$ cat config.mk
export PLATFORM = asap7
export DESIGN_NAME = piso_serial_tx
export DESIGN_NICKNAME = d
export VERILOG_FILES = /design/src/rtl/piso_pkg.sv /design/src/rtl/piso_bit_counter.sv /design/src/rtl/piso_serial_tx.sv
export SDC_FILE = /design/constraint.sdc
export NUM_CORES = 1
export LEC_CHECK = 0
export BUFFER_PORTS_ARGS = -buffer_cell BUFx4_ASAP7_75t_R
export CAP_MARGIN = 20
export CORE_MARGIN = 1
export CORE_UTILIZATION = 45
export CORNER = TC
export CTS_CLUSTER_SIZE = 8
export DETAILED_ROUTE_END_ITERATION = 8
export PLACE_DENSITY = 0.71
export SLEW_MARGIN = 15
export SYNTH_ARGS = -nofsm -noshare
export SYNTH_HDL_FRONTEND = slang
export SYNTH_HIERARCHICAL = 1
export SYNTH_MINIMUM_KEEP_SIZE = 0
export SYNTH_SLANG_ARGS = --single-unit
$ cat constraint.sdc
# times in ps, capacitances in fF
create_clock -name clk -period 485 [get_ports clk]
set_input_delay 97 -clock clk [delete_from_list [all_inputs] [get_ports clk]]
set_output_delay 97 -clock clk [all_outputs]
set_load 2 [all_outputs]
$ cat src/rtl/piso_pkg.sv
// Shared types and sizing helpers for the parallel-in/serial-out transmitter.
// Build option: define PISO_PARITY_EN to append an even-parity bit to every frame.
package piso_pkg;

    // Frame sequencing states; PAR is only reachable when parity is built in.
    typedef enum logic [1:0] {
        IDLE  = 2'd0,
        SHIFT = 2'd1,
        PAR   = 2'd2
    } piso_state_t;

    // Bit-index counter width for a given frame width (at least one bit).
    function automatic int unsigned piso_cw(input int unsigned width);
        return (width > 1) ? $clog2(width) : 1;
    endfunction

    localparam int unsigned PISO_DEF_WIDTH = 8;
    localparam int unsigned PISO_CW        = piso_cw(PISO_DEF_WIDTH);

endpackage

$ cat src/rtl/piso_bit_counter.sv
// Data-bit index counter for one frame: cleared on load, advances on enable,
// saturates at WIDTH-1 and flags the last and next-to-last data bit.
module piso_bit_counter
    import piso_pkg::*;
#(
    parameter  int unsigned WIDTH = 8,
    localparam int unsigned CW    = piso_cw(WIDTH)
) (
    input  logic clk,
    input  logic rst,
    input  logic load_i,
    input  logic en_i,
    output logic tc_c_o,
    output logic pre_tc_c_o
);

    logic [CW-1:0] count_q;
    logic [CW-1:0] count_d;

    // Terminal flags decoded from the current index.
    assign tc_c_o     = (count_q == CW'(WIDTH - 1));
    assign pre_tc_c_o = (count_q == CW'(WIDTH - 2));

    // Next index: load wins, otherwise count up without wrapping.
    always_comb begin
        count_d = count_q;
        if (load_i) begin
            count_d = '0;
        end else if (en_i && !tc_c_o) begin
            count_d = count_q + CW'(1);
        end
    end

    // Index register.
    always_ff @(posedge clk or negedge rst) begin
        if (!rst) begin
            count_q <= '0;
        end else begin
            count_q <= count_d;
        end
    end

endmodule

$ cat src/rtl/piso_serial_tx.sv
// Parallel-in/serial-out transmitter: takes a WIDTH-bit word over valid/ready
// and drives it one bit per clock on q, with back-to-back frame streaming.
// Build option: define PISO_PARITY_EN to add a trailing even-parity bit.
module piso_serial_tx
    import piso_pkg::*;
#(
    parameter int unsigned WIDTH     = 8,
    parameter bit          MSB_FIRST = 1'b1
) (
    input  logic             clk,
    input  logic             rst,
    input  logic [WIDTH-1:0] din,
    input  logic             load_valid,
    output logic             load_ready,
    output logic             q,
    output logic             q_valid,
    output logic             done
);

`ifdef PISO_PARITY_EN
    localparam bit PAR_EN = 1'b1;
`else
    localparam bit PAR_EN = 1'b0;
`endif

    piso_state_t      state_q, state_d;
    logic [WIDTH-1:0] shreg_q, shreg_d;
    logic             q_q, q_d;
    logic             qv_q, qv_d;
    logic             done_q, done_d;
    logic             ready_q, ready_d;
`ifdef PISO_PARITY_EN
    logic             par_q, par_d;
`endif

    logic             accept;
    logic             cnt_load;
    logic             cnt_en;
    logic             tc;
    logic             pre_tc;
    logic             first_bit;
    logic             next_bit;
    logic [WIDTH-1:0] din_rest;
    logic [WIDTH-1:0] shreg_rest;

    assign accept     = load_valid && ready_q;
    assign load_ready = ready_q;
    assign q          = q_q;
    assign q_valid    = qv_q;
    assign done       = done_q;

    // Bit-order selection: which bit goes out next and what remains to shift.
    always_comb begin
        if (MSB_FIRST) begin
            first_bit  = din[WIDTH-1];
            next_bit   = shreg_q[WIDTH-1];
            din_rest   = {din[WIDTH-2:0], 1'b0};
            shreg_rest = {shreg_q[WIDTH-2:0], 1'b0};
        end else begin
            first_bit  = din[0];
            next_bit   = shreg_q[0];
            din_rest   = {1'b0, din[WIDTH-1:1]};
            shreg_rest = {1'b0, shreg_q[WIDTH-1:1]};
        end
    end

    piso_bit_counter #(
        .WIDTH(WIDTH)
    ) u_bit_counter (
        .clk       (clk),
        .rst       (rst),
        .load_i    (cnt_load),
        .en_i      (cnt_en),
        .tc_c_o    (tc),
        .pre_tc_c_o(pre_tc)
    );

    // Next-state and registered-output decode; an accept always opens a new frame.
    always_comb begin
        state_d  = state_q;
        shreg_d  = shreg_q;
        q_d      = 1'b0;
        qv_d     = 1'b0;
        done_d   = 1'b0;
        ready_d  = 1'b0;
        cnt_load = 1'b0;
        cnt_en   = 1'b0;
`ifdef PISO_PARITY_EN
        par_d    = par_q;
`endif

        case (state_q)
            IDLE: begin
                ready_d = 1'b1;
            end
            SHIFT: begin
                if (!tc) begin
                    q_d     = next_bit;
                    qv_d    = 1'b1;
                    shreg_d = shreg_rest;
                    cnt_en  = 1'b1;
                    ready_d = pre_tc && !PAR_EN;
                end else begin
`ifdef PISO_PARITY_EN
                    state_d = PAR;
                    q_d     = par_q;
                    qv_d    = 1'b1;
                    ready_d = 1'b1;
`else
                    state_d = IDLE;
                    done_d  = 1'b1;
                    ready_d = 1'b1;
`endif
                end
            end
`ifdef PISO_PARITY_EN
            PAR: begin
                state_d = IDLE;
                done_d  = 1'b1;
                ready_d = 1'b1;
            end
`endif
            default: begin
                state_d = IDLE;
                ready_d = 1'b1;
            end
        endcase

        if (accept) begin
            state_d  = SHIFT;
            shreg_d  = din_rest;
            q_d      = first_bit;
            qv_d     = 1'b1;
            ready_d  = 1'b0;
            cnt_load = 1'b1;
`ifdef PISO_PARITY_EN
            par_d    = ^din;
`endif
        end
    end

    // State and output registers.
    always_ff @(posedge clk or negedge rst) begin
        if (!rst) begin
            state_q <= IDLE;
            shreg_q <= '0;
            q_q     <= 1'b0;
            qv_q    <= 1'b0;
            done_q  <= 1'b0;
            ready_q <= 1'b1;
        end else begin
            state_q <= state_d;
            shreg_q <= shreg_d;
            q_q     <= q_d;
            qv_q    <= qv_d;
            done_q  <= done_d;
            ready_q <= ready_d;
        end
    end

`ifdef PISO_PARITY_EN
    // Parity of the accepted word, held for the trailing parity cycle.
    always_ff @(posedge clk or negedge rst) begin
        if (!rst) begin
            par_q <= 1'b0;
        end else begin
            par_q <= par_d;
        end
    end
`endif

endmodule
Word-level counts from Yosys, hierarchy flattened:

Cells that the tools add are included.
Widths: inputs -> output; s select.

* output and inout bits: 4
* word-level logic and storage cells: 42
* flip-flop bits (word level): 17

* reduce and logical (&&, ||, !) cells: 8
* eq/ne operators: 6
* add/sub/neg operators: 1
* muxes and demuxes: 20

Operator list (count)
* $mux 8: 3
* $mux 1: 12
* $eq 3x3->1 const B: 2
* $mux 3: 2
* $mux 2: 2
* $ne 2x2->1 const B: 2
* $pmux 2 s2: 1
* $reduce_and 2->1: 2
* $reduce_bool 2->1: 2
* $add 3x1->3 const B: 1
* $ne 3x3->1 const B: 1
* $eq 2x1->1 const B: 1
* $logic_and 1x1->1: 2
* $logic_not 2->1: 1
* $logic_not 1->1: 1

Depth between registers and ports, before layout:

Gate-level depths: netlist of run 1.

* word-level depth: 6
* depth in mapped cells: 7
* mapped depth without buffers: 6

Hierarchy:

The synthesis of run 1 kept the hierarchy.

By module, submodules not included
* piso_serial_tx: cells each 53, times used 1, area each 8.894 um^2, sequential area each 4.549 um^2
* piso_bit_counter: cells each 19, times used 1, area each 2.406 um^2, sequential area each 1.137 um^2

Least setup slack after synthesis of run 1:

No wires, ideal clock.

* kind: reg-to-reg
* start: register u_bit_counter.count_q[0]
* end: register u_bit_counter.count_q[0]
* library setup time: 28.2 ps
* data arrival time: 235.3 ps
* slack: 221.5 ps
* stages on the path, launching flop included: 7
* clock period less this slack: 263.5 ps
* buffers on the path: 1
* cell sequence: DFFASRHQNx1 > OR3x1 > INVx1 > NOR2x2 > BUFx12f > OA211x2 > AOI211x1

* cells in the longest elaborated chain, start to end: 5
* elaborated cells on any way between the ends: 9
* those cells by class: add/sub (1); eq/ne (1); mux (4); reduce/logical (3)

Ends and longest elaborated chain
* from (decl): RTL line piso_bit_counter.sv:17 `logic [CW-1:0] count_q;`
* from (signal assigned): RTL line piso_bit_counter.sv:39 `count_q <= count_d;`
* $eq 3x3->1: RTL line piso_bit_counter.sv:21 `assign tc_c_o = (count_q == CW'(WIDTH - 1));`
* named net tc: RTL line piso_serial_tx.sv:39 `logic tc;`
* $mux 1: RTL line piso_serial_tx.sv:97 `if (!tc) begin`
* $mux 1: RTL line piso_serial_tx.sv:92 `case (state_q)`
* named net cnt_en: RTL line piso_serial_tx.sv:38 `logic cnt_en;`
* $logic_and 1x1->1: RTL line piso_bit_counter.sv:29 `end else if (en_i && !tc_c_o) begin`
* $reduce_bool 2->1 (no line)

The timed path passes the listed nets, and every way through them passes these cells. The select of a mux whose other input is x is not followed.
A chain may end at the register's enable or synchronous reset.

Worst setup path after layout of run 1:

* start: register u_bit_counter.count_q[0]
* end: register u_bit_counter.count_q[0]

* cells in the longest elaborated chain, start to end: 5
* elaborated cells on any way between the ends: 9
* those cells by class: add/sub (1); eq/ne (1); mux (4); reduce/logical (3)

Ends and longest elaborated chain (RTL line)
* $eq 3x3->1 (*): piso_bit_counter.sv:21
* named net tc: piso_serial_tx.sv:39
* $mux 1: piso_serial_tx.sv:97
* $mux 1: piso_serial_tx.sv:92
* $logic_and 1x1->1 (*): piso_bit_counter.sv:29
* $reduce_bool 2->1 (no line) (*)

Mark *: on every way through the listed nets, which the timed path passes. The rest lies on a longest branch. The select of a mux whose other input is x is not followed.

==> results, run 1 <==
- The flow ran to the end, and the final reports show no timing, DRC or antenna violations.
- The post-detailed-route count of antenna-violating nets is 0.
- The mean instance size in the synthesized netlist is 0.157 µm².
- Of all cell types, the one taking the most synthesized area is DFFASRHQNx1.
- Summing all flip-flop and latch instances after layout gives 5.69 µm².
- The accumulated negative setup slack is 0 ps.
- The via count of the first global-routing pass is 741.
- The floorplan has 18 rows.
- The final critical-path share of the clock period is 58.1%.
- The TritonCTS clock tree is built.
- The clock insertion delay at the later pin of the skew report is 44 ps.
- The library cell used as clock root buffer is BUFx2.
- By area the synthesized netlist is led by DFFASRHQNx1 (50%), AOI221x1 (11%), OA21x2 (7.2%), AO21x1 (7.0%), INVx1 (5.0%).
- The repair_antennas step left the layout with diodes totalling 0.
- The buffers plus inverters on the worst setup path is 1.
- The area of the placeable core is 24.1 µm².
- IR analysis of the VDD net gives a maximum drop of 4.32 mV.
- The cell count after synthesis came out at 72.
- After synthesis, the largest area contributor takes up 50.3% of total cell area.
- The DRC violation count after routing is 0.
- The floorplan step set the die height to 7.01 µm.
- The slew at the pin closest to its max-slew limit is 75.0 ps.
- The total setup violations reported at the end of the flow is 0.
- The most critical setup path has its startpoint at u_bit_counter/count_q[0].
- The number of iterations in the first detailed-routing pass is 3.
- The largest fanout on the critical path is 14.
- The post-cts sizing count is 0.
- The total overflow left after global routing is 0.
- Once the floorplan was initialized, standard cells occupied 46.8% of the core.
- The first global-routing pass estimated 320 µm of wire.
- Summing all placed instances gives a cell area of 13.9 µm².
- Compared with the post-synthesis result, the final layout area differs by 25.2%.
- The proportion of synthesized flip-flops having asynchronous set or reset is 100%.
- The tool flagged a number of max-cap violations equal to 0.
- The total setup buffers inserted after CTS is 0.
- The total number of yosys warnings is 33.
- Data on the critical path is required at its endpoint by 513 ps.
- The slowest stage of the critical path belongs to the cell DFFASRHQNx1.
- The average routed wire per standard cell is 1.35 µm.
- The vias after detailed routing is 729.
- The clock sink count is 15.
- The routability congestion estimate is 0.461.
- Summed over all layers, the routed wires come to 184 µm.
- STA classifies the critical path endpoint as a flop.
- Across every metal layer, demand over resource in global routing totals 5.21%.
- Walking the worst path, the cells encountered are OR3x1, INVx1, NOR2x2, OA211x2, AOI211x1.
- For this run, the top clock speed supported by timing is 3550 MHz.
- The deepest clock path buffer count is 2.
- The library cell with the highest instance count after synthesis is DFFASRHQNx1.
- In this run, distinct cell masters in the synthesized netlist total 21.
- The delay contributed by the slowest stage of the critical path is 84 ps.
- The type of the worst setup path is flop to flop.
- Once detailed placement completed, the half-perimeter wirelength came to 134 µm.
- The sequential-to-total area share from yosys stat is 50.3%.
- The total non-filler cell area in the finished layout is 14.1 µm².
- Entering global routing, the biggest net connects 16 pins.
- The static leakage power is 8.33 nW.
- In this run the count of I/O pins placed on the die edge is 15.
- The minimum clock period after layout is 282 ps.
- The critical path startpoint category is a flop.
- By count the netlist is led by DFFASRHQNx1 (15), INVx1 (13), AO21x1 (9), OA21x2 (8), AOI221x1 (6).
- In this run the number of H-tree levels came out at 1.
- The cell count of the worst reg-to-reg path is 5.
- The post-CTS clock slew at the launch and capture registers of the worst setup and hold paths is 28 ps.
- Dividing the detail-routed via count by the number of cells gives 5.36.
- Counting the fill cells in the layout gives 137.
- Data on the critical path arrives at its endpoint at 310 ps.
- In the final design database the tool counted 112 nets.
- The mapped cell area is 11.3 µm².
- The number of slew-limit violations in the final report is 0.
- Dividing total power by cell area gives a power density of 13400 mW/mm².
- The horizontal die dimension is 7.01 µm.
- The die outline area is 49.1 µm².
- The cts-stage hold buffer count is 0.
- The worst min-delay path class is input pin to asynchronous set/reset pin.
- The post-route netlist has 34.0% of its cells at a drive strength greater than 1.
- In the synthesized netlist the dominant register cell turns out to be DFFASRHQNx1.
- The worst clock skew is 3.22 ps.
- The number of hold-slack violations in the final timing report was 0.
- The total of buffers placed on input and output ports is 14.
- Synthesis inferred 15 register bits.
- The startpoint identified for the worst register-to-register timing path is u_bit_counter/count_q[0].
- The utilization after layout is 58.6%.
- In this design, the largest share of critical-path delay is due to flip-flops.
- After the first detailed-routing iteration, the DRC count stood at 11.
- The normalized max-slew margin is 76.6%.
- Setup repair after global routing left no endpoint under its margin.
- The total clock buffers created by CTS is 3.
- The critical path runs through a total of 5 cells.
- The multi-input combinational cells in the finished layout cover a total of 4.26 µm².
cell families after synthesis:
kind of cell	synth area share (%)
flip-flops	50.3
buffers and inverters	11.2
AND/OR/NAND/NOR	6.84
other	0.774
AO/OA/AOI/OAI	30.8
where the power goes:
part	leakage [nW]	total, mW	internal [mW]	switching, mW
sequential	2.62	0.0778	0.0622	0.0156
clock	0.273	0.0203	0.00840	0.0119
combinational	5.44	0.0917	0.0477	0.0440
total	8.33	0.190	0.118	0.0716
final timing paths:
| check | endpoint | slack [ps] |
|---|---|---|
| max in group asynchronous | load_ready | 401 |
| worst max-delay path | u_bit_counter/count_q[0] | 203 |
| worst min-delay path | q_valid | 51 |
| worst max register to register | u_bit_counter/count_q[0] | 203 |
| worst min register to register | shreg_q[1] | 61 |
| min in group clk | shreg_q[1] | 61 |
cell usage in the layout, fill, tap and decap left out, types with 2 or more instances in the layout:
master / count
DFFASRHQNx1: 15
TIEHIx1: 15
BUFx4: 14
INVx1: 13
AO21x1: 9
OA21x2: 8
AOI221x1: 6
BUFx2: 4
AND3x1: 3
INVx3: 2
OA211x2: 2
state kept, by name, indices dropped and copies added (netlist names):
name                   flops
done                       1
load_ready                 1
shreg_q                    7
u_bit_counter/count_q      3
q                          1
q_valid                    1
state_q                    1
routing by layer:
metal | routed length (µm) | vias up | global-route usage, % | part of all wire [%]
M1 | - | 285 | - | -
M2 | 67 | 405 | 10.5 | 36
M3 | 91 | 27 | 9.83 | 49
M4 | 11 | 12 | 1.52 | 6.0
M5 | 14 | 0 | 4.13 | 7.6
M6 | 0 | 0 | 0 | 0
M7 | 0 | - | 0 | 0
worst register-to-register path: cells and delay by family, from the launching register on:
kind                   cells  stage delay [ps]
AND/OR/NAND/NOR            2               81
buffers and inverters      1               32
AO/OA/AOI/OAI              2               70
flip-flops                 1               84
final cells by class:
type | instances | share of cell area [%]
inverters | 16 | 5.46
flip-flops and latches | 15 | 40.2
well taps | 36 | 7.42
multi-input cells | 36 | 30.1
clock buffers | 4 | 2.06
repair buffers | 14 | 10.1
tie cells | 15 | 4.64
stage by stage:
step / hold slack, ps / std cells / setup WS (ps) / power [mW]
2_1_floorplan: 57.7 / 85 / 222 / 0.164
3_3_place_gp: 60.2 / 132 / 207 / 0.170
3_5_place_dp: 60.7 / 132 / 202 / 0.171
4_1_cts: 52.0 / 136 / 204 / 0.190
5_1_grt: 49.9 / 136 / 191 / 0.198
6_report: 51.2 / 136 / 203 / 0.190
No activity file was read; power rests on OpenSTA's default activity.
==> run 2: changes to the inputs <==
--- a/config.mk
+++ b/config.mk
@@ -5,6 +5,7 @@
 export SDC_FILE = /design/constraint.sdc
 export NUM_CORES = 1
 export LEC_CHECK = 0
+export ABC_AREA = 1
 export BUFFER_PORTS_ARGS = -buffer_cell BUFx4_ASAP7_75t_R
 export CAP_MARGIN = 20
 export CORE_MARGIN = 1
@@ -12,7 +13,7 @@
 export CORNER = TC
 export CTS_CLUSTER_SIZE = 8
 export DETAILED_ROUTE_END_ITERATION = 8
-export PLACE_DENSITY = 0.71
+export PLACE_DENSITY = 0.72
 export SLEW_MARGIN = 15
 export SYNTH_ARGS = -nofsm -noshare
 export SYNTH_HDL_FRONTEND = slang
==> constraint.sdc (replaced) <==
# times in ps, capacitances in fF
create_clock -name clk -period 240 [get_ports clk]
set_input_delay 48 -clock clk [delete_from_list [all_inputs] [get_ports clk]]
set_output_delay 48 -clock clk [all_outputs]
set_load 2 [all_outputs]
==> results, run 2 <==
- The via count of the first global-routing pass was 864 (was 741).
- Top cells by area, synth: DFFASRHQNx1 (41%), NAND2x2 (8.4%), AOI21x1 (6.7%), NOR2x2 (6.3%), OAI21x1 (5.9%) (was DFFASRHQNx1 (50%), AOI221x1 (11%), OA21x2 (7.2%), AO21x1 (7.0%), INVx1 (5.0%)).
- The final critical-path share of the clock period was 97.4% (was 58.1%).
- The critical path startpoint category is a flop (unchanged).
- The largest area contributor in the netlist is DFFASRHQNx1 (unchanged).
- The TritonCTS clock tree is built (unchanged).
- The number of design-rule violations left by the first detailed-router iteration is 20 (was 11).
- The number of maximum-capacitance constraint violations came to 0 (unchanged).
- The maximum number of pins on one net before global-route repair is 16 (unchanged).
- Registers with the highest flip-flop counts: shreg_q: 7 flops, u_bit_counter/count_q: 3 flops (unchanged).
- The number of hold-slack violations in the final timing report is 0 (unchanged).
- The final HPWL from detailed placement came to 166 µm (was 134 µm).
- The sequential-to-total area share from yosys stat is 41.0% (was 50.3%).
- The total clock buffers created by CTS is 3 (unchanged).
- The slew at the pin closest to its max-slew limit is 50.9 ps (was 75.0 ps).
- The die outline area is 57.0 µm² (was 49.1 µm²).
- The number of iterations in the first detailed-routing pass was 2 (was 3).
- The proportion of synthesized flip-flops having asynchronous set or reset is 100% (unchanged).
- The most flop-heavy register was shreg_q (unchanged).
- The total setup violations reported at the end of the flow is 0 (unchanged).
- The total of buffers placed on input and output ports was 14 (unchanged).
- The power consumption is 0.446 mW (was 0.190 mW).
- The utilization after layout is 59.0% (was 58.6%).
- The layout cell share with drive strength beyond 1 came to 35.4% (was 34.0%).
- The dominant combinational cell family by area after synthesis is simple AND/OR/NAND/NOR gates (was compound AO/OA/AOI/OAI gates).
- The normalized max-slew margin is 84.1% (was 76.6%).
- The gate count of the mapped netlist is 95 (was 72).
- The sequential share of power is 31.4% (was 41.0%).
- Leaving out fill and tap cells, the most frequent cell in the layout is INVx1.
- The clock insertion delay at the later pin of the skew report is 43 ps (was 44 ps).
- The fraction of power spent switching nets came to 46.3% (was 37.7%).
- The post-synthesis cell type count is 20 (was 21).
- The number of cells in the finished layout apart from fillers is 170 (was 136).
- Commonest cells after routing, fill and taps aside: INVx1 (18), DFFASRHQNx1 (15), TIEHIx1 (15), BUFx4 (14), NAND2x2 (9) (was DFFASRHQNx1 (15), TIEHIx1 (15), BUFx4 (14), INVx1 (13), AO21x1 (9)).
- The number of storage elements in the synthesis netlist came to 15 (unchanged).
- The number of I/O pins is 15 (unchanged).
- The worst voltage drop across the vdd grid is 13.4 mV (was 4.32 mV).
- CP Cell Sequence: NOR2x2, AND2x4, NOR2x2, BUFx3, NOR2x2, NAND2x1, NAND2x2 (was OR3x1, INVx1, NOR2x2, OA211x2, AOI211x1).
- The number of instances in the placed design is 165 (was 132).
- The starting utilization of the core area is 46.6% (was 46.8%).
- The post-detailed-route count of antenna-violating nets is 0 (unchanged).
- The delay contributed by the slowest stage of the critical path came to 74 ps (was 84 ps).
- The mapped cell area is 13.9 µm² (was 11.3 µm²).
- The area of the placeable core is 29.7 µm² (was 24.1 µm²).
- The overall routing resource usage is 4.92% (was 5.21%).
- The DRC violation count after routing is 0 (unchanged).
- The area added between synthesis and finish was 26.6% (was 25.2%).
- The total power divided by cell area is 25400 mW/mm² (was 13400 mW/mm²).
- The most numerous cell type found on the critical path is NOR2x2.
- The reported net switching power is 0.207 mW (was 0.0716 mW).
- The total non-filler cell area in the finished layout is 17.6 µm² (was 14.1 µm²).
- The row count is 20 (was 18).
- The arithmetic-cell share of the synthesized area counting full adders, half adders and majority gates came to 0% (unchanged).
- The static leakage power is 11.5 nW (was 8.33 nW).
- The vias after detailed routing is 831 (was 729).
- The worst clock skew is 3.70 ps (was 3.22 ps).
- The worst reg2reg path endpoint is shreg_q[3] (was u_bit_counter/count_q[0]).
- The clock sink count is 15 (unchanged).
- The type of the worst setup path is flop to flop (unchanged).
- The buffers plus inverters on the worst setup path was 1 (unchanged).
- Setup repair after global routing missed its margin: yes (was no).
- The cell count of the worst reg-to-reg path is 7 (was 5).
- The post-synthesis xor/xnor area fraction is 0% (unchanged).
- The antenna diode count is 0 (unchanged).
- The area fraction in and, or, nand and nor cells after synthesis came to 30.0% (was 6.84%).
- The average routed wire per standard cell is 1.18 µm (was 1.35 µm).
- The part of the power in combinational logic is 59.4% (was 48.3%).
- The required time of the critical path is 267 ps (was 513 ps).
- The routability congestion estimate came to 0.457 (was 0.461).
- The mean instance size in the synthesized netlist was 0.146 µm² (was 0.157 µm²).
- The minimum clock period after layout was 234 ps (was 282 ps).
- The flip-flop count of the largest register, all copies and words added is 7 (unchanged).
- The total number of yosys warnings is 33 (unchanged).
- The library cell with the highest instance count after synthesis is INVx1 (was DFFASRHQNx1).
- Commonest cells in the netlist: INVx1 (18), DFFASRHQNx1 (15), AOI21x1 (8), NAND2x1 (8), NAND2x2 (8) (was DFFASRHQNx1 (15), INVx1 (13), AO21x1 (9), OA21x2 (8), AOI221x1 (6)).
- The area after detailed placement is 17.1 µm² (was 13.9 µm²).
- The share of the synthesized area in the top cell type is 41.0% (was 50.3%).
- Outcome: finished, final reports clean (unchanged).
- The deepest clock path buffer count is 2 (unchanged).
- The reg-to-reg critical path startpoint was u_bit_counter/count_q[0] (unchanged).
- The number of slew-limit violations in the final report is 0 (unchanged).
- The worst min-delay path class is input pin to asynchronous set/reset pin (unchanged).
- The register-to-register setup slack is 6 ps (was 203 ps).
- The horizontal die dimension came to 7.55 µm (was 7.01 µm).
- The total wire length is 200 µm (was 184 µm).
- The maximum operating frequency was 4280 MHz (was 3550 MHz).
- The post-CTS clock slew at the launch and capture registers of the worst setup and hold paths is 28 ps (about the same).
- The internal power is 0.240 mW (was 0.118 mW).
- The kind of end point of the critical path is a flop (unchanged).
- The cell type group with the largest total delay on the critical path is simple AND/OR/NAND/NOR gates (was flip-flops).
- The height of the die came to 7.55 µm (was 7.01 µm).
- The compound-cell area share of the yosys netlist was 15.6% (was 30.8%).
- The residual overflow from global routing is 0 (unchanged).
- The net count of the finished layout is 142 (was 112).
- The flip-flop cell with the highest count after synthesis is DFFASRHQNx1 (unchanged).
- The data arrival at the endpoint of the critical path was 261 ps (was 310 ps).
- The cell at the slowest stage of the critical path is DFFASRHQNx1 (unchanged).
- The accumulated negative setup slack is 0 ps (unchanged).
- The library cell used as clock root buffer is BUFx2 (unchanged).
- The largest fanout on the critical path was 7 (was 14).
- The first-pass GRT wire length came to 359 µm (was 320 µm).
- The per-cell via count in the routed design is 4.89 (was 5.36).
- The clock share of power is 9.1% (was 10.7%).
- The number of H-tree branching levels is 1 (unchanged).
run 2: cell count changes after synthesis, moves of 6 or more:
cell / delta
AO21x1: -6
AOI21x1: +8
AOI221x1: -6
NAND2x1: +7
NAND2x2: +8
OA21x2: -8
OAI21x1: +7
run 2: final cells by class:
type / instances / area [µm²]
Clock buffer: 4 / 0.292
Fill cell: 166 / 12.2
Inverter: 23 / 1.31
Multi-Input combinational cell: 53 / 6.43
Sequential cell: 15 / 5.69
Tap cell: 40 / 1.17
Tie cell: 15 / 0.656
Timing Repair Buffer: 20 / 2.01
run 2: worst max-delay path by stage:
stage	endpoint	cells past startpoint	from	slack, ps
global placement	shreg_q[3]	7	u_bit_counter/count_q[0]	9
global route	shreg_q[3]	7	u_bit_counter/count_q[0]	-4
finish	shreg_q[3]	7	u_bit_counter/count_q[0]	6
CTS	shreg_q[3]	7	u_bit_counter/count_q[0]	3
detailed placement	shreg_q[3]	7	u_bit_counter/count_q[0]	6
floorplan	shreg_q[2]	7	u_bit_counter/count_q[0]	-2
run 2: cells by family after synthesis:
family,after synthesis
flops,15
other cells,2
buf+inv,25
simple gates,34
compound gates,19
run 2: timing repair:
item	CTS	global route
gates resized for setup	0	1
setup buffers	0	1
hold buffers	0	0
endpoints found under the setup margin	0	5
run 2: power by group through the flow:
| stage | logic, mW | clock network (mW) | registers, mW |
|---|---|---|---|
| 2_1_floorplan | 0.216 | 0 | 0.143 |
| 3_3_place_gp | 0.258 | 0 | 0.143 |
| 3_5_place_dp | 0.261 | 0 | 0.143 |
| 4_1_cts | 0.262 | 0.0411 | 0.141 |
| 5_1_grt | 0.279 | 0.0441 | 0.142 |
| 6_report | 0.265 | 0.0408 | 0.140 |
run 2: metal layers:
layer	wire length, µm	track usage, %	share of wire (%)	vias up
M7	0	0	0	-
M6	0	0	0	0
M5	10	2.57	5.0	0
M4	11	1.44	5.5	13
M3	100	9.34	50	34
M2	77	10.9	39	445
M1	-	-	-	339
run 2: metrics by stage:
stage,hold slack (ps),worst slack [ps]
2_1_floorplan,21.3,-1.77
3_3_place_gp,55.4,9.04
3_5_place_dp,55.5,5.92
4_1_cts,3.01,3.35
5_1_grt,1.85,-3.78
6_report,3.33,6.21
==> run 3: changes to the inputs <==
--- a/config.mk
+++ b/config.mk
@@ -17,6 +17,4 @@
 export SLEW_MARGIN = 15
 export SYNTH_ARGS = -nofsm -noshare
 export SYNTH_HDL_FRONTEND = slang
-export SYNTH_HIERARCHICAL = 1
-export SYNTH_MINIMUM_KEEP_SIZE = 0
 export SYNTH_SLANG_ARGS = --single-unit
==> results, run 3 <==
- The net count of the finished layout came to 144 (was 142).
- The height of the die came to 7.53 µm (was 7.55 µm).
- The post-CTS clock slew at the launch and capture registers of the worst setup and hold paths is 29 ps (was 28 ps).
- The total number of yosys warnings is 1 (was 33).
- The share of the synthesized area in the top cell type was 41.4% (was 41.0%).
- The library cell used as clock root buffer is BUFx2 (unchanged).
- The worst clock skew is 3.24 ps (was 3.70 ps).
- The number of I/O pins is 15 (unchanged).
- The antenna diode count is 0 (unchanged).
- The horizontal die dimension is 7.53 µm (was 7.55 µm).
- The mapped cell area is 13.7 µm² (was 13.9 µm²).
- The average routed wire per standard cell is 1.22 µm (was 1.18 µm).
- The slew at the pin closest to its max-slew limit is 80.7 ps (was 50.9 ps).
- The proportion of synthesized flip-flops having asynchronous set or reset is 100% (unchanged).
- The per-cell via count in the routed design is 4.96 (was 4.89).
- The delay contributed by the slowest stage of the critical path was 65 ps (was 74 ps).
- The starting utilization of the core area came to 46.7% (was 46.6%).
- The residual overflow from global routing is 0 (unchanged).
- The largest fanout on the critical path is 7 (unchanged).
- The maximum operating frequency is 4250 MHz (was 4280 MHz).
- The total of buffers placed on input and output ports is 14 (unchanged).
- The clock sink count was 15 (unchanged).
- The type of the worst setup path is flop to output pin (was flop to flop).
- CP Cell Sequence: BUFx3, INVx1, BUFx4 (was NOR2x2, AND2x4, NOR2x2, BUFx3, NOR2x2, NAND2x1, NAND2x2).
- The buffers plus inverters on the worst setup path was 3 (was 1).
- The number of cells in the finished layout apart from fillers is 172 (was 170).
- The data arrival at the endpoint of the critical path came to 187 ps (was 261 ps).
- The total power divided by cell area was 25900 mW/mm² (was 25400 mW/mm²).
- The maximum number of pins on one net before global-route repair is 16 (unchanged).
- The worst reg2reg path endpoint is shreg_q[5] (was shreg_q[3]).
- Commonest cells after routing, fill and taps aside: INVx1 (21), OAI21x1 (15), DFFASRHQNx1 (15), TIEHIx1 (15) (was INVx1 (18), DFFASRHQNx1 (15), TIEHIx1 (15), BUFx4 (14), NAND2x2 (9)).
- The sequential-to-total area share from yosys stat was 41.4% (was 41.0%).
- The total clock buffers created by CTS is 3 (unchanged).
- The library cell with the highest instance count after synthesis is INVx1 (unchanged).
- The gate count of the mapped netlist is 97 (was 95).
- The first-pass GRT wire length is 371 µm (was 359 µm).
- The routability congestion estimate is 0.473 (was 0.457).
- The cell type group with the largest total delay on the critical path is buffers and inverters (was simple AND/OR/NAND/NOR gates).
- The layout cell share with drive strength beyond 1 is 34.8% (was 35.4%).
- The post-synthesis cell type count was 19 (was 20).
- Outcome: finished, final reports clean (unchanged).
- The number of iterations in the first detailed-routing pass was 2 (unchanged).
- The critical path startpoint category is a flop (unchanged).
- The worst min-delay path class is input pin to asynchronous set/reset pin (unchanged).
- The row count is 20 (unchanged).
- The cell at the slowest stage of the critical path is DFFASRHQNx1 (unchanged).
- The final critical-path share of the clock period is 98.1% (was 97.4%).
- The final HPWL from detailed placement was 174 µm (was 166 µm).
- Setup repair after global routing missed its margin: yes (unchanged).
- The static leakage power is 11.7 nW (was 11.5 nW).
- The total wire length was 209 µm (was 200 µm).
- The setup slack after placement is 11.1 ps (was 5.92 ps).
- The number of maximum-capacitance constraint violations is 0 (unchanged).
- The normalized max-slew margin is 74.8% (was 84.1%).
- The die outline area is 56.7 µm² (was 57.0 µm²).
- The kind of end point of the critical path is an output pin (was flop).
- The minimum clock period after layout was 235 ps (was 234 ps).
- Commonest cells in the netlist: INVx1 (21), DFFASRHQNx1 (15), OAI21x1 (15), NAND2x2 (14), NAND2x1 (11) (was INVx1 (18), DFFASRHQNx1 (15), AOI21x1 (8), NAND2x1 (8), NAND2x2 (8)).
- The routed length on M3 came to 100 µm (unchanged).
- The startpoint of the worst setup timing path is load_ready (was u_bit_counter/count_q[0]).
- The flip-flop cell with the highest count after synthesis is DFFASRHQNx1 (unchanged).
- The clock insertion delay at the later pin of the skew report is 44 ps (was 43 ps).
- The post-detailed-route count of antenna-violating nets is 0 (unchanged).
- The mean instance size in the synthesized netlist is 0.142 µm² (was 0.146 µm²).
- The power consumption is 0.450 mW (was 0.446 mW).
- The area added between synthesis and finish is 26.4% (was 26.6%).
- The number of instances in the placed design is 167 (was 165).
- The worst voltage drop across the vdd grid came to 12.0 mV (was 13.4 mV).
- The M2 layer wirelength in the final routing is 81 µm (was 77 µm).
- The number of storage elements in the synthesis netlist is 15 (unchanged).
- The cell count of the worst reg-to-reg path is 5 (was 7).
- The required time of the critical path is 192 ps (was 267 ps).
- The number of H-tree branching levels is 1 (unchanged).
- The register-to-register setup slack came to 10 ps (was 6 ps).
- The length of routed M4 wiring came to 15 µm (was 11 µm).
- The overall routing resource usage is 5.10% (was 4.92%).
- The flip-flop count of the largest register, all copies and words added was 7 (unchanged).
- The total setup violations reported at the end of the flow is 0 (unchanged).
- The largest area contributor in the netlist was DFFASRHQNx1 (unchanged).
- The number of design-rule violations left by the first detailed-router iteration is 9 (was 20).
- The area of the placeable core came to 29.5 µm² (was 29.7 µm²).
- The via count of the first global-routing pass came to 815 (was 864).
- The deepest clock path buffer count is 2 (unchanged).
- The most flop-heavy register was shreg_q (unchanged).
- The DRC violation count after routing is 0 (unchanged).
- The reg-to-reg critical path startpoint is u_bit_counter.count_q[0] (was u_bit_counter/count_q[0]).
- The vias after detailed routing is 853 (was 831).
- The most common library cell in the layout ignoring fill and taps is INVx1 (unchanged).
- The TritonCTS clock tree is built (unchanged).
- Top cells by area, synth: DFFASRHQNx1 (41%), NAND2x2 (15%), OAI21x1 (13%), NAND2x1 (7.0%), INVx1 (6.7%) (was DFFASRHQNx1 (41%), NAND2x2 (8.4%), AOI21x1 (6.7%), NOR2x2 (6.3%), OAI21x1 (5.9%)).
- The number of slew-limit violations in the final report is 0 (unchanged).
- The top routing layer in use is M5 (unchanged).
- The number of hold-slack violations in the final timing report is 0 (unchanged).
- Registers with the highest flip-flop counts: shreg_q: 7 flops, u_bit_counter.count_q: 3 flops (was shreg_q: 7 flops, u_bit_counter/count_q: 3 flops).
- The cts-stage hold buffer count is 0 (unchanged).
- The setup slack after layout is 4.57 ps (was 6.21 ps).
-- run 3: cell count changes after synthesis, sizes merged, moves of 4 or more --
cell   change
NAND2      +9
NOR2       -5
NOR3       -4
AOI21      -6
OAI21      +8
-- run 3: how the worst max path moves through the flow --
stage	to	cells past startpoint
after floorplan	shreg_q[2]	5
after CTS	load_ready	3
after detailed placement	u_bit_counter.count_q[1]	5
final	load_ready	3
after global routing	load_ready	3
after global placement	shreg_q[4]	8
-- run 3: repair_timing --
action,in CTS,in global routing
setup endpoints to repair,1,6
gates resized for setup,0,1
pin swaps,0,0
setup buffers,1,0
-- run 3: logic make-up (layout without fill, tap and decap cells) --
family          after synthesis  in the layout  share of synthesized area [%]
flops                        15             15                           41.4
buf+inv                      26             47                           11.8
simple gates                 34             34                           29.0
xor+xnor                      1              1                           1.17
other cells                   1             15                          0.318
compound gates               20             20                           16.4
-- run 3: through the flow --
stage / util (%) / hold WS [ps] / cell area (µm²) / setup TNS [ps]
2_1_floorplan: - / 21.3 / 14.4 / 0
3_3_place_gp: 57.2 / 55.5 / 16.8 / 0
3_5_place_dp: 57.2 / 55.8 / 16.8 / 0
4_1_cts: 58.9 / 2.25 / 17.4 / 0
5_1_grt: 59.0 / 0.171 / 17.4 / -3.03
6_report: 59.0 / 1.41 / 17.4 / 0
-- run 3: per-layer routing --
metal | vias to the layer above | global-route usage [%]
M5 | 0 | 2.72
M4 | 13 | 1.65
M1 | 340 | -
M6 | 0 | 0
M3 | 34 | 9.18
M7 | - | 0
M2 | 466 | 11.8
-- run 3: report_power, final --
part	internal [mW]	total, mW	switching, mW
sequential	0.111	0.135	0.0233
combinational	0.113	0.260	0.147
clock	0.0303	0.0552	0.0249
-- run 3: final cells by class --
type / instances / area [µm²]
Fill cell: 162 / 12.1
Tap cell: 40 / 1.17
Sequential cell: 15 / 5.69
Timing Repair Buffer: 20 / 1.98
Tie cell: 15 / 0.656
Clock buffer: 4 / 0.423
Inverter: 23 / 1.06
Multi-Input combinational cell: 55 / 6.40
